<file path="src/rtl/fetch_queue_pkg.sv">
// Shared core definitions for the fetch queue and its consumers.
package fetch_queue_pkg;

    localparam int XLEN = 32;

    // Instruction decode injects when the queue has nothing valid (addi x0, x0, 0).
    localparam logic [XLEN-1:0] NOP_INST = 32'h0000_0013;

    localparam int FETCH_QUEUE_DEPTH = 4;

    typedef struct packed {
        logic [XLEN-1:0] pc;
        logic [XLEN-1:0] inst;
    } fq_entry_t;

endpackage

</file>
<file path="src/rtl/fetch_queue_register_rst_en.sv">
// Register with synchronous active-high reset and load enable.
module register_rst_en #(
    parameter int               WIDTH       = 1,
    parameter logic [WIDTH-1:0] RESET_VALUE = '0
) (
    input  logic             clk,
    input  logic             rst,
    input  logic             en,
    input  logic [WIDTH-1:0] d,
    output logic [WIDTH-1:0] q
);

    // Reset wins over enable; otherwise load d when enabled.
    always_ff @(posedge clk) begin
        if (rst) begin
            q <= RESET_VALUE;
        end else if (en) begin
            q <= d;
        end
    end

endmodule

</file>
<file path="src/rtl/fetch_queue.sv">
// Fetch-to-decode FIFO with single-cycle flush and halt back-pressure.
module fetch_queue
    import fetch_queue_pkg::*;
#(
    parameter int DEPTH = FETCH_QUEUE_DEPTH
) (
    input  logic            clk,
    input  logic            rst,
    input  logic            fq_i_valid,
    input  logic [XLEN-1:0] fq_i_pc,
    input  logic [XLEN-1:0] fq_i_inst,
    output logic            fq_o_ready,
    output logic            fq_o_halt,
    input  logic            fq_i_flush,
    output logic            fq_o_valid,
    output logic [XLEN-1:0] fq_o_pc,
    output logic [XLEN-1:0] fq_o_inst,
    input  logic            fq_i_ready,
    output logic [$clog2(DEPTH):0] fq_o_count
);

    localparam int AW = $clog2(DEPTH);
    localparam logic [AW:0] FULL = (AW+1)'(DEPTH);

    logic [AW-1:0] wr_ptr, rd_ptr, wr_ptr_d, rd_ptr_d;
    logic [AW:0]   count, count_d;
    logic          push, pop;
    logic          wr_en, rd_en, count_en;
    fq_entry_t     mem [DEPTH];
    fq_entry_t     head;

    // Flush masks both handshakes so nothing enters or leaves that cycle;
    // a full queue never accepts, even if decode pops in the same cycle.
    assign fq_o_ready = (count != FULL) && !fq_i_flush;
    assign fq_o_halt  = !fq_o_ready;
    assign fq_o_valid = (count != '0) && !fq_i_flush;
    assign fq_o_count = count;

    assign push = fq_i_valid && fq_o_ready;
    assign pop  = fq_o_valid && fq_i_ready;

    assign head      = mem[rd_ptr];
    assign fq_o_pc   = head.pc;
    assign fq_o_inst = head.inst;

    assign wr_en    = push || fq_i_flush;
    assign rd_en    = pop  || fq_i_flush;
    assign count_en = push || pop || fq_i_flush;

    // Next pointer/count values with flush folded in as a clear.
    always_comb begin
        wr_ptr_d = fq_i_flush ? '0 : wr_ptr + AW'(1);
        rd_ptr_d = fq_i_flush ? '0 : rd_ptr + AW'(1);
        count_d  = count;
        if (fq_i_flush) begin
            count_d = '0;
        end else if (push && !pop) begin
            count_d = count + (AW+1)'(1);
        end else if (pop && !push) begin
            count_d = count - (AW+1)'(1);
        end
    end

    register_rst_en #(.WIDTH(AW)) u_wr_ptr (
        .clk (clk),
        .rst (rst),
        .en  (wr_en),
        .d   (wr_ptr_d),
        .q   (wr_ptr)
    );

    register_rst_en #(.WIDTH(AW)) u_rd_ptr (
        .clk (clk),
        .rst (rst),
        .en  (rd_en),
        .d   (rd_ptr_d),
        .q   (rd_ptr)
    );

    register_rst_en #(.WIDTH(AW+1)) u_count (
        .clk (clk),
        .rst (rst),
        .en  (count_en),
        .d   (count_d),
        .q   (count)
    );

    // Storage: cleared on reset so the head reads zero, written on push.
    always_ff @(posedge clk) begin
        if (rst) begin
            for (int unsigned i = 0; i < DEPTH; i++) begin
                mem[i] <= '0;
            end
        end else if (push) begin
            mem[wr_ptr] <= '{pc: fq_i_pc, inst: fq_i_inst};
        end
    end

endmodule

</file>
<file path="config.mk">
export PLATFORM = ihp-sg13g2
export DESIGN_NAME = fetch_queue
export DESIGN_NICKNAME = d
export VERILOG_FILES = /design/src/rtl/fetch_queue_pkg.sv /design/src/rtl/fetch_queue_register_rst_en.sv /design/src/rtl/fetch_queue.sv
export SDC_FILE = /design/constraint.sdc
export NUM_CORES = 1
export LEC_CHECK = 0
export BUFFER_PORTS_ARGS = -buffer_cell sg13g2_buf_2
export CAP_MARGIN = 20
export CORE_MARGIN = 20
export CORE_UTILIZATION = 60
export CTS_BUF_LIST = sg13g2_buf_8
export CTS_CLUSTER_DIAMETER = 50
export DETAILED_ROUTE_END_ITERATION = 16
export GPL_ROUTABILITY_DRIVEN = 0
export PLACE_DENSITY = 0.82
export SLEW_MARGIN = 20
export SYNTH_ARGS = -nofsm -noshare
export SYNTH_HDL_FRONTEND = slang
export SYNTH_SLANG_ARGS = --single-unit
</file>
<file path="constraint.sdc">
create_clock -name clk -period 1.3 [get_ports clk]
set_clock_uncertainty 0.2 [all_clocks]
set_input_delay 0.195 -clock clk [delete_from_list [all_inputs] [get_ports clk]]
set_output_delay 0.195 -clock clk [all_outputs]
set_load 0.01 [all_outputs]
</file>
==> run summary, run 1 <==
============================================================================
Run status                                                      finished, violations left
Failing checks                                                  negative setup slack
Total I/O pin count                                                      139
Syn avg cell area                                                 20.09 um^2
Largest driver fanout on the critical path                                 8
Cells along the critical path                                   buf_16 -> buf_16 -> mux4_1 -> buf_2
Cell class contributing the biggest share of worst-path delay   buffers and inverters
First-pass detailed-route iteration total                                  4
Worst hold path stage count                                                4
Tap cell count                                                             0
Worst relative slew slack                                             0.9235
Clk buf depth                                                              3
Pwr/cell area                                                   525.5 nW/um^2
Synth Instances                                                         1344
Cell area after technology mapping                                27010 um^2
Most common library cell in the layout ignoring fill and taps          tiehi
Fraction of final layout cells sized beyond drive strength 1          0.1973
Initial Util                                                          0.6137
Most numerous cell on the critical path                               buf_16
Clock sink count                                                         265
Latest clock arrival within the worst-skew pair                      0.28 ns
Max-fanout violation count                                                 0
Number of synthesized register bits                                      265
Metal3 layer usage reported by global route                           0.1811
Worst voltage drop across the vdd grid                              9.302 mV
Clock transition at path regs                                        0.03 ns
GR Layer Usage Metal2                                                 0.3311
Final-layout setup total negative slack                            -19.28 ns
Number of nets in the layout                                            2091
Post-DR wirelength/cell                                             30.41 um
Post-DR vias/cell                                                      6.767
Routed length on Metal2                                             32740 um
Detailed placement HPWL                                             44210 um
Type of the tightest min-delay check                            input port to flop
Final WL                                                            62140 um
Total length of routed Metal3 wires                                 25470 um
Die extent in x                                                     252.2 um
Dominant synthesized flop cell                                      dfrbpq_1
Reg-to-reg slack, setup                                             -0.11 ns
Clock root cell                                                        buf_8
Largest net degree at the start of global routing                          9
Routing usage on Metal4                                             0.003660
Total stage count of the critical path                                     4
Register area share after synthesis                                   0.4807
CTS H-Tree Depth                                                           3
Worst path bufs/invs                                                       3
Layer with the highest usage after global routing                     Metal2
Top library cells by usage in the layout, fill and taps aside   265 x tiehi, 263 x dfrbpq_1, 260 x a21oi_1, 257 x o21ai_1, 256 x nand4_1
Antenna violations before repair                                           0
Endpoint kind of the worst setup timing path                    primary output
Wire length of the first global-routing pass                        95900 um
Final setup margin                                                -0.2032 ns
Syn-to-layout area delta                                              25.49%
WS Path Type                                                    flop to primary output
Max-slew violation count                                                   0
Worst Reg2Reg Path Length in Cells                                         8
Critical path's largest stage delay                                  0.26 ns
Vias post-DR                                                           13830
Actual transition at the worst max-transition pin                  0.1919 ns
Slowest stage cell on the critical path                             dfrbpq_2
Data required time at the worst endpoint                             0.90 ns
Area inside the core boundary                                     44010 um^2
Post-synth cell types                                                     30
Maximum capacitance violations                                             0
Number of antenna diodes                                                   0
TritonCTS clock tree                                                   built
Unrepaired setup endpoints after global routing                         true
Final hold vios                                                            0
Overall die area                                                  63580 um^2
Post-layout min period                                              1.503 ns
Kind of launch point of the worst setup path                            flop
Critical path arrival                                                1.11 ns
Overflow left after global routing                                         0
Vias in the first global route                                         13560
Die Y                                                               252.2 um
Final critical-path share of the clock period                          1.156
DRC errors left                                                            0
WL Metal4                                                            3856 um
GRT Util Overall                                                      0.1247
Total setup violations reported at the end of the flow                   264
Post-route core utilization                                           0.7701
Number of nets still failing antenna checks after routing                  0
Number of warnings reported in the yosys synthesis log                     1
Leakage power total                                                0.9125 uW
Number of buffers added by the clock tree synthesis step                  47
Number of I/O port buffers                                               138
Placement Rows                                                            55
Achievable Freq                                                    665.3 MHz
First-iteration detailed-routing DRC count                               957
============================================================================
==> flip-flops by register name, indices dropped and copies added, names as in the netlist, named ones only <==
name / cells
mem: 256
u_count.q: 3
u_rd_ptr.q: 2
u_wr_ptr.q: 2
==> layout make-up <==
cell class	instances	area, um^2
Fill cell	1702	10120
Sequential cell	265	12990
Clock buffer	51	1203
Clock inverter	19	119.8
Tie cell	265	1923
Inverter	7	45.36
Timing Repair Buffer	557	7250
Multi-Input combinational cell	879	10360
==> synthesized netlist by cell type, types with 2 or more instances <==
master      n  area share
dfrbpq_1  265        0.48
mux2_1      2      0.0013
xnor2_1     3      0.0016
nor3_1      2     0.00067
o21ai_1   257       0.086
nand3_1     6      0.0020
nand2_1     2     0.00054
or3_1       2     0.00094
mux4_1     64       0.090
buf_8      53       0.046
a21oi_1   261       0.088
inv_1       5      0.0010
inv_2       2     0.00054
or2_1       2     0.00067
buf_2      17      0.0057
nand2b_1    2     0.00067
nand4_1   256        0.10
buf_16     25       0.042
buf_4      53       0.028
nor4_1      3      0.0012
buf_1      44       0.012
nor2_1     10      0.0027
==> cells by family after synthesis <==
group | after synthesis | synth area share
AOI/OAI and AO/OA | 520 | 0.1751
and+or+nand+nor | 290 | 0.1149
DFF | 265 | 0.4807
buffers and inverters | 199 | 0.1358
muxes | 66 | 0.09164
xor gates and xnor gates | 3 | 0.001612
other | 1 | 0.0002687
==> stage by stage <==
stage / cells / hold WS, ns / power, uW / area (um^2) / setup WS, ns
3_3_place_gp: 1893 / 0.09109 / 12480 / 30850 / -0.09558
5_1_grt: 2043 / 0.01832 / 18200 / 33890 / -0.2853
2_1_floorplan: 1608 / 0.08501 / 12150 / 28920 / 0.03101
6_report: 2043 / 0.02233 / 17810 / 33890 / -0.2032
3_5_place_dp: 1895 / 0.09701 / 12510 / 30870 / -0.1795
4_1_cts: 2042 / 0.003643 / 17740 / 33750 / -0.2456
==> where the power goes <==
group / internal, uW / total, uW / switching, uW
clock network: 2950 / 5200 / 2250
logic: 648 / 1370 / 723
registers: 11200 / 11200 / 50.5
total: 14800 / 17800 / 3020
==> worst reg2reg max path, stage by stage (launching register included) <==
cell and delay (ns):
dfrbpq_1 0.21, nor2_2 0.06, buf_1 0.08, a21oi_2 0.12, buf_8 0.14, buf_8 0.10
buf_8 0.09, nand4_1 0.15, a21oi_1 0.12
==> final timing paths <==
kind | from | endpoint
worst min register to register | mem[1][53] | mem[1][53]
worst max-delay path | flop | fq_o_pc[31]
worst min-delay path | fq_i_ready | u_count.q[2]
worst max register to register | u_count.q[1] | mem[1][32]
==> per-layer routing <==
layer,vias to the layer above,part of all wire
Metal1,6593,-
Metal2,6564,0.53
Metal3,658,0.41
Metal4,11,0.062
Metal5,-,0.0012
==> repair_timing <==
item / 4_1_cts / 5_1_grt
hold buffers: 65 / 0
gates resized for setup: 58 / 17
hold endpoints to repair: 257 / 0
setup buffers: 12 / 1
setup endpoints to repair: 156 / 323
gates cloned: 0 / 0
pin swaps: 18 / 36
Note: power is estimated with default switching activity, not from simulation.
==> run 2, diff against run 1 <==
--- a/config.mk
+++ b/config.mk
@@ -14,6 +14,7 @@
 export DETAILED_ROUTE_END_ITERATION = 16
 export GPL_ROUTABILITY_DRIVEN = 0
 export PLACE_DENSITY = 0.82
+export SKIP_CTS_REPAIR_TIMING = 1
 export SLEW_MARGIN = 20
 export SYNTH_ARGS = -nofsm -noshare
 export SYNTH_HDL_FRONTEND = slang
==> run 2 against run 1 <==
Effect of this change:
- sequential share of layout area down 0.075 points
- largest cell class unchanged
- power up 0.15%
- hold slack lost 0.0016 ns
- critical path depth unchanged
- clock power hardly changed
- register-to-register slack gained 0.03 ns
- final area increased by 0.22%
- clock-buffer cell count did not move
- wire length rose by 3.0%
- sequential cell count unchanged
- the flow still finishes with violations (negative setup slack)
- combinational power about the same
==> run summary, run 2 (synthesis results as in run 1) <==
============================================================================
Run status                                                      finished, violations left
Failing checks                                                  negative setup slack
Clock transition at path regs                                        0.03 ns
Fraction of final layout cells sized beyond drive strength 1          0.2042
Total I/O pin count                                                      139
Overall die area                                                  63580 um^2
Final hold vios                                                            0
Launch point of the worst hold path                               fq_i_ready
WL Metal4                                                            4338 um
Post-DR vias/cell                                                      6.898
Final WL                                                            64010 um
Pwr/cell area                                                   525.1 nW/um^2
Post-layout min period                                              1.523 ns
Max-slew violation count                                                   0
Sum of internal, switching and leakage power                        17840 uW
Worst voltage drop across the vdd grid                              9.309 mV
Minimum hold slack                                                0.02074 ns
Number of buffers added by the clock tree synthesis step                  47
Number of nets still failing antenna checks after routing                  0
Worst setup slack after placement                                 -0.1795 ns
Clk buf depth                                                              3
Number of nets in the layout                                            2095
Data required time at the worst endpoint                             0.90 ns
First-pass detailed-route iteration total                                  5
TritonCTS clock tree                                                   built
Routed length on Metal2                                             33480 um
Final setup margin                                                -0.2234 ns
GRT Util Overall                                                      0.1189
Total length of routed Metal3 wires                                 26160 um
Number of filler cells placed in the layout                             1709
Die extent in x                                                     252.2 um
Max-fanout violation count                                                 0
Number of antenna diodes                                                   0
Clock sink count                                                         265
Final critical-path share of the clock period                          1.172
First-iteration detailed-routing DRC count                              1026
Tap cell count                                                             0
Vias post-DR                                                           14120
Endpoint kind of the worst setup timing path                    primary output
WS Path Type                                                    flop to primary output
Critical path arrival                                                1.13 ns
WHS Endpoint                                                    u_count.q[2]
Post-route core utilization                                           0.7718
Cell area after placement                                         30870 um^2
Number of flip-flops in the largest register                             256
Achievable Freq                                                    656.4 MHz
DRC errors left                                                            0
Most flops, register                                                     mem
Worst Reg2Reg Path Length in Cells                                         8
CTS H-Tree Depth                                                           3
Initial Util                                                          0.6137
Worst hold path stage count                                                4
Leakage power total                                                0.9074 uW
Most common library cell in the layout ignoring fill and taps          tiehi
Capturing point of the worst reg2reg path                         mem[1][34]
Largest net degree at the start of global routing                          9
Maximum capacitance violations                                             0
Wire length of the first global-routing pass                        91670 um
Vias in the first global route                                         13230
Total setup violations reported at the end of the flow                   193
Worst relative slew slack                                             0.9235
Kind of launch point of the worst setup path                            flop
Reg-to-reg slack, setup                                             -0.08 ns
Number of I/O port buffers                                               138
Antenna violations before repair                                           0
Clock root cell                                                        buf_8
Top library cells by usage in the layout, fill and taps aside   265 x tiehi, 261 x dfrbpq_1, 259 x a21oi_1, 257 x o21ai_1, 256 x nand4_1
Die Y                                                               252.2 um
Type of the tightest min-delay check                            input port to flop
Latest clock arrival within the worst-skew pair                      0.28 ns
Detailed placement HPWL                                             44210 um
Unrepaired setup endpoints after global routing                         true
Syn-to-layout area delta                                              25.77%
Actual transition at the worst max-transition pin                  0.1919 ns
Placement Rows                                                            55
Area of all placed cells without fillers                          33970 um^2
Worst flop-to-flop path startpoint                              u_count.q[1]
Area inside the core boundary                                     44010 um^2
Largest driver fanout on the critical path                                 8
Overflow left after global routing                                         0
Post-DR wirelength/cell                                             31.27 um
Top flop regs                                                   mem x256, u_count.q x3
============================================================================
## run 2: per-layer routing
metal | GRT usage | vias to the layer above | part of all wire
Metal5 | 0 | - | 0.00052
Metal4 | 0.002779 | 10 | 0.068
Metal3 | 0.1797 | 751 | 0.41
Metal2 | 0.3074 | 6758 | 0.52
Metal1 | - | 6601 | -
## run 2: cell type report
| type | instances | area [um^2] | share of cell area |
|---|---|---|---|
| Timing Repair Buffer | 561 | 7317 | 0.2154 |
| Inverter | 7 | 45.36 | 0.001335 |
| Tie cell | 265 | 1923 | 0.05662 |
| Clock buffer | 51 | 1203 | 0.03541 |
| Sequential cell | 265 | 12990 | 0.3824 |
| Clock inverter | 19 | 119.8 | 0.003525 |
| Multi-Input combinational cell | 879 | 10370 | 0.3053 |
## run 2: report_power, final
group / total, uW / internal (uW) / switching (uW)
Sequential: 11200 / 11200 / 51.4
Combinational: 1390 / 656 / 736
Clock: 5200 / 2950 / 2250
Total: 17800 / 14800 / 3040
## run 2: stage by stage
step,TNS [ns],std cells
after floorplan,0,1608
after global placement,-12.66,1893
after detailed placement,-20.63,1895
after CTS,-21.47,1965
after global routing,-34.08,2047
final,-14.86,2047
## run 2: worst max path at each step
stage	end	slack (ns)	cells past startpoint
final	fq_o_inst[22]	-0.22	4
after global routing	fq_o_inst[16]	-0.31	4
after CTS	fq_o_pc[17]	-0.35	4
after detailed placement	mem[1][41]	-0.18	8
after global placement	mem[2][10]	-0.1	7
after floorplan	fq_o_ready	0.03	8
## run 2: critical path: stages, from the launching register on
cell and delay [ns]:
dfrbpq_2 0.26, buf_16 0.13, buf_2 0.09, mux4_1 0.26
buf_2 0.11
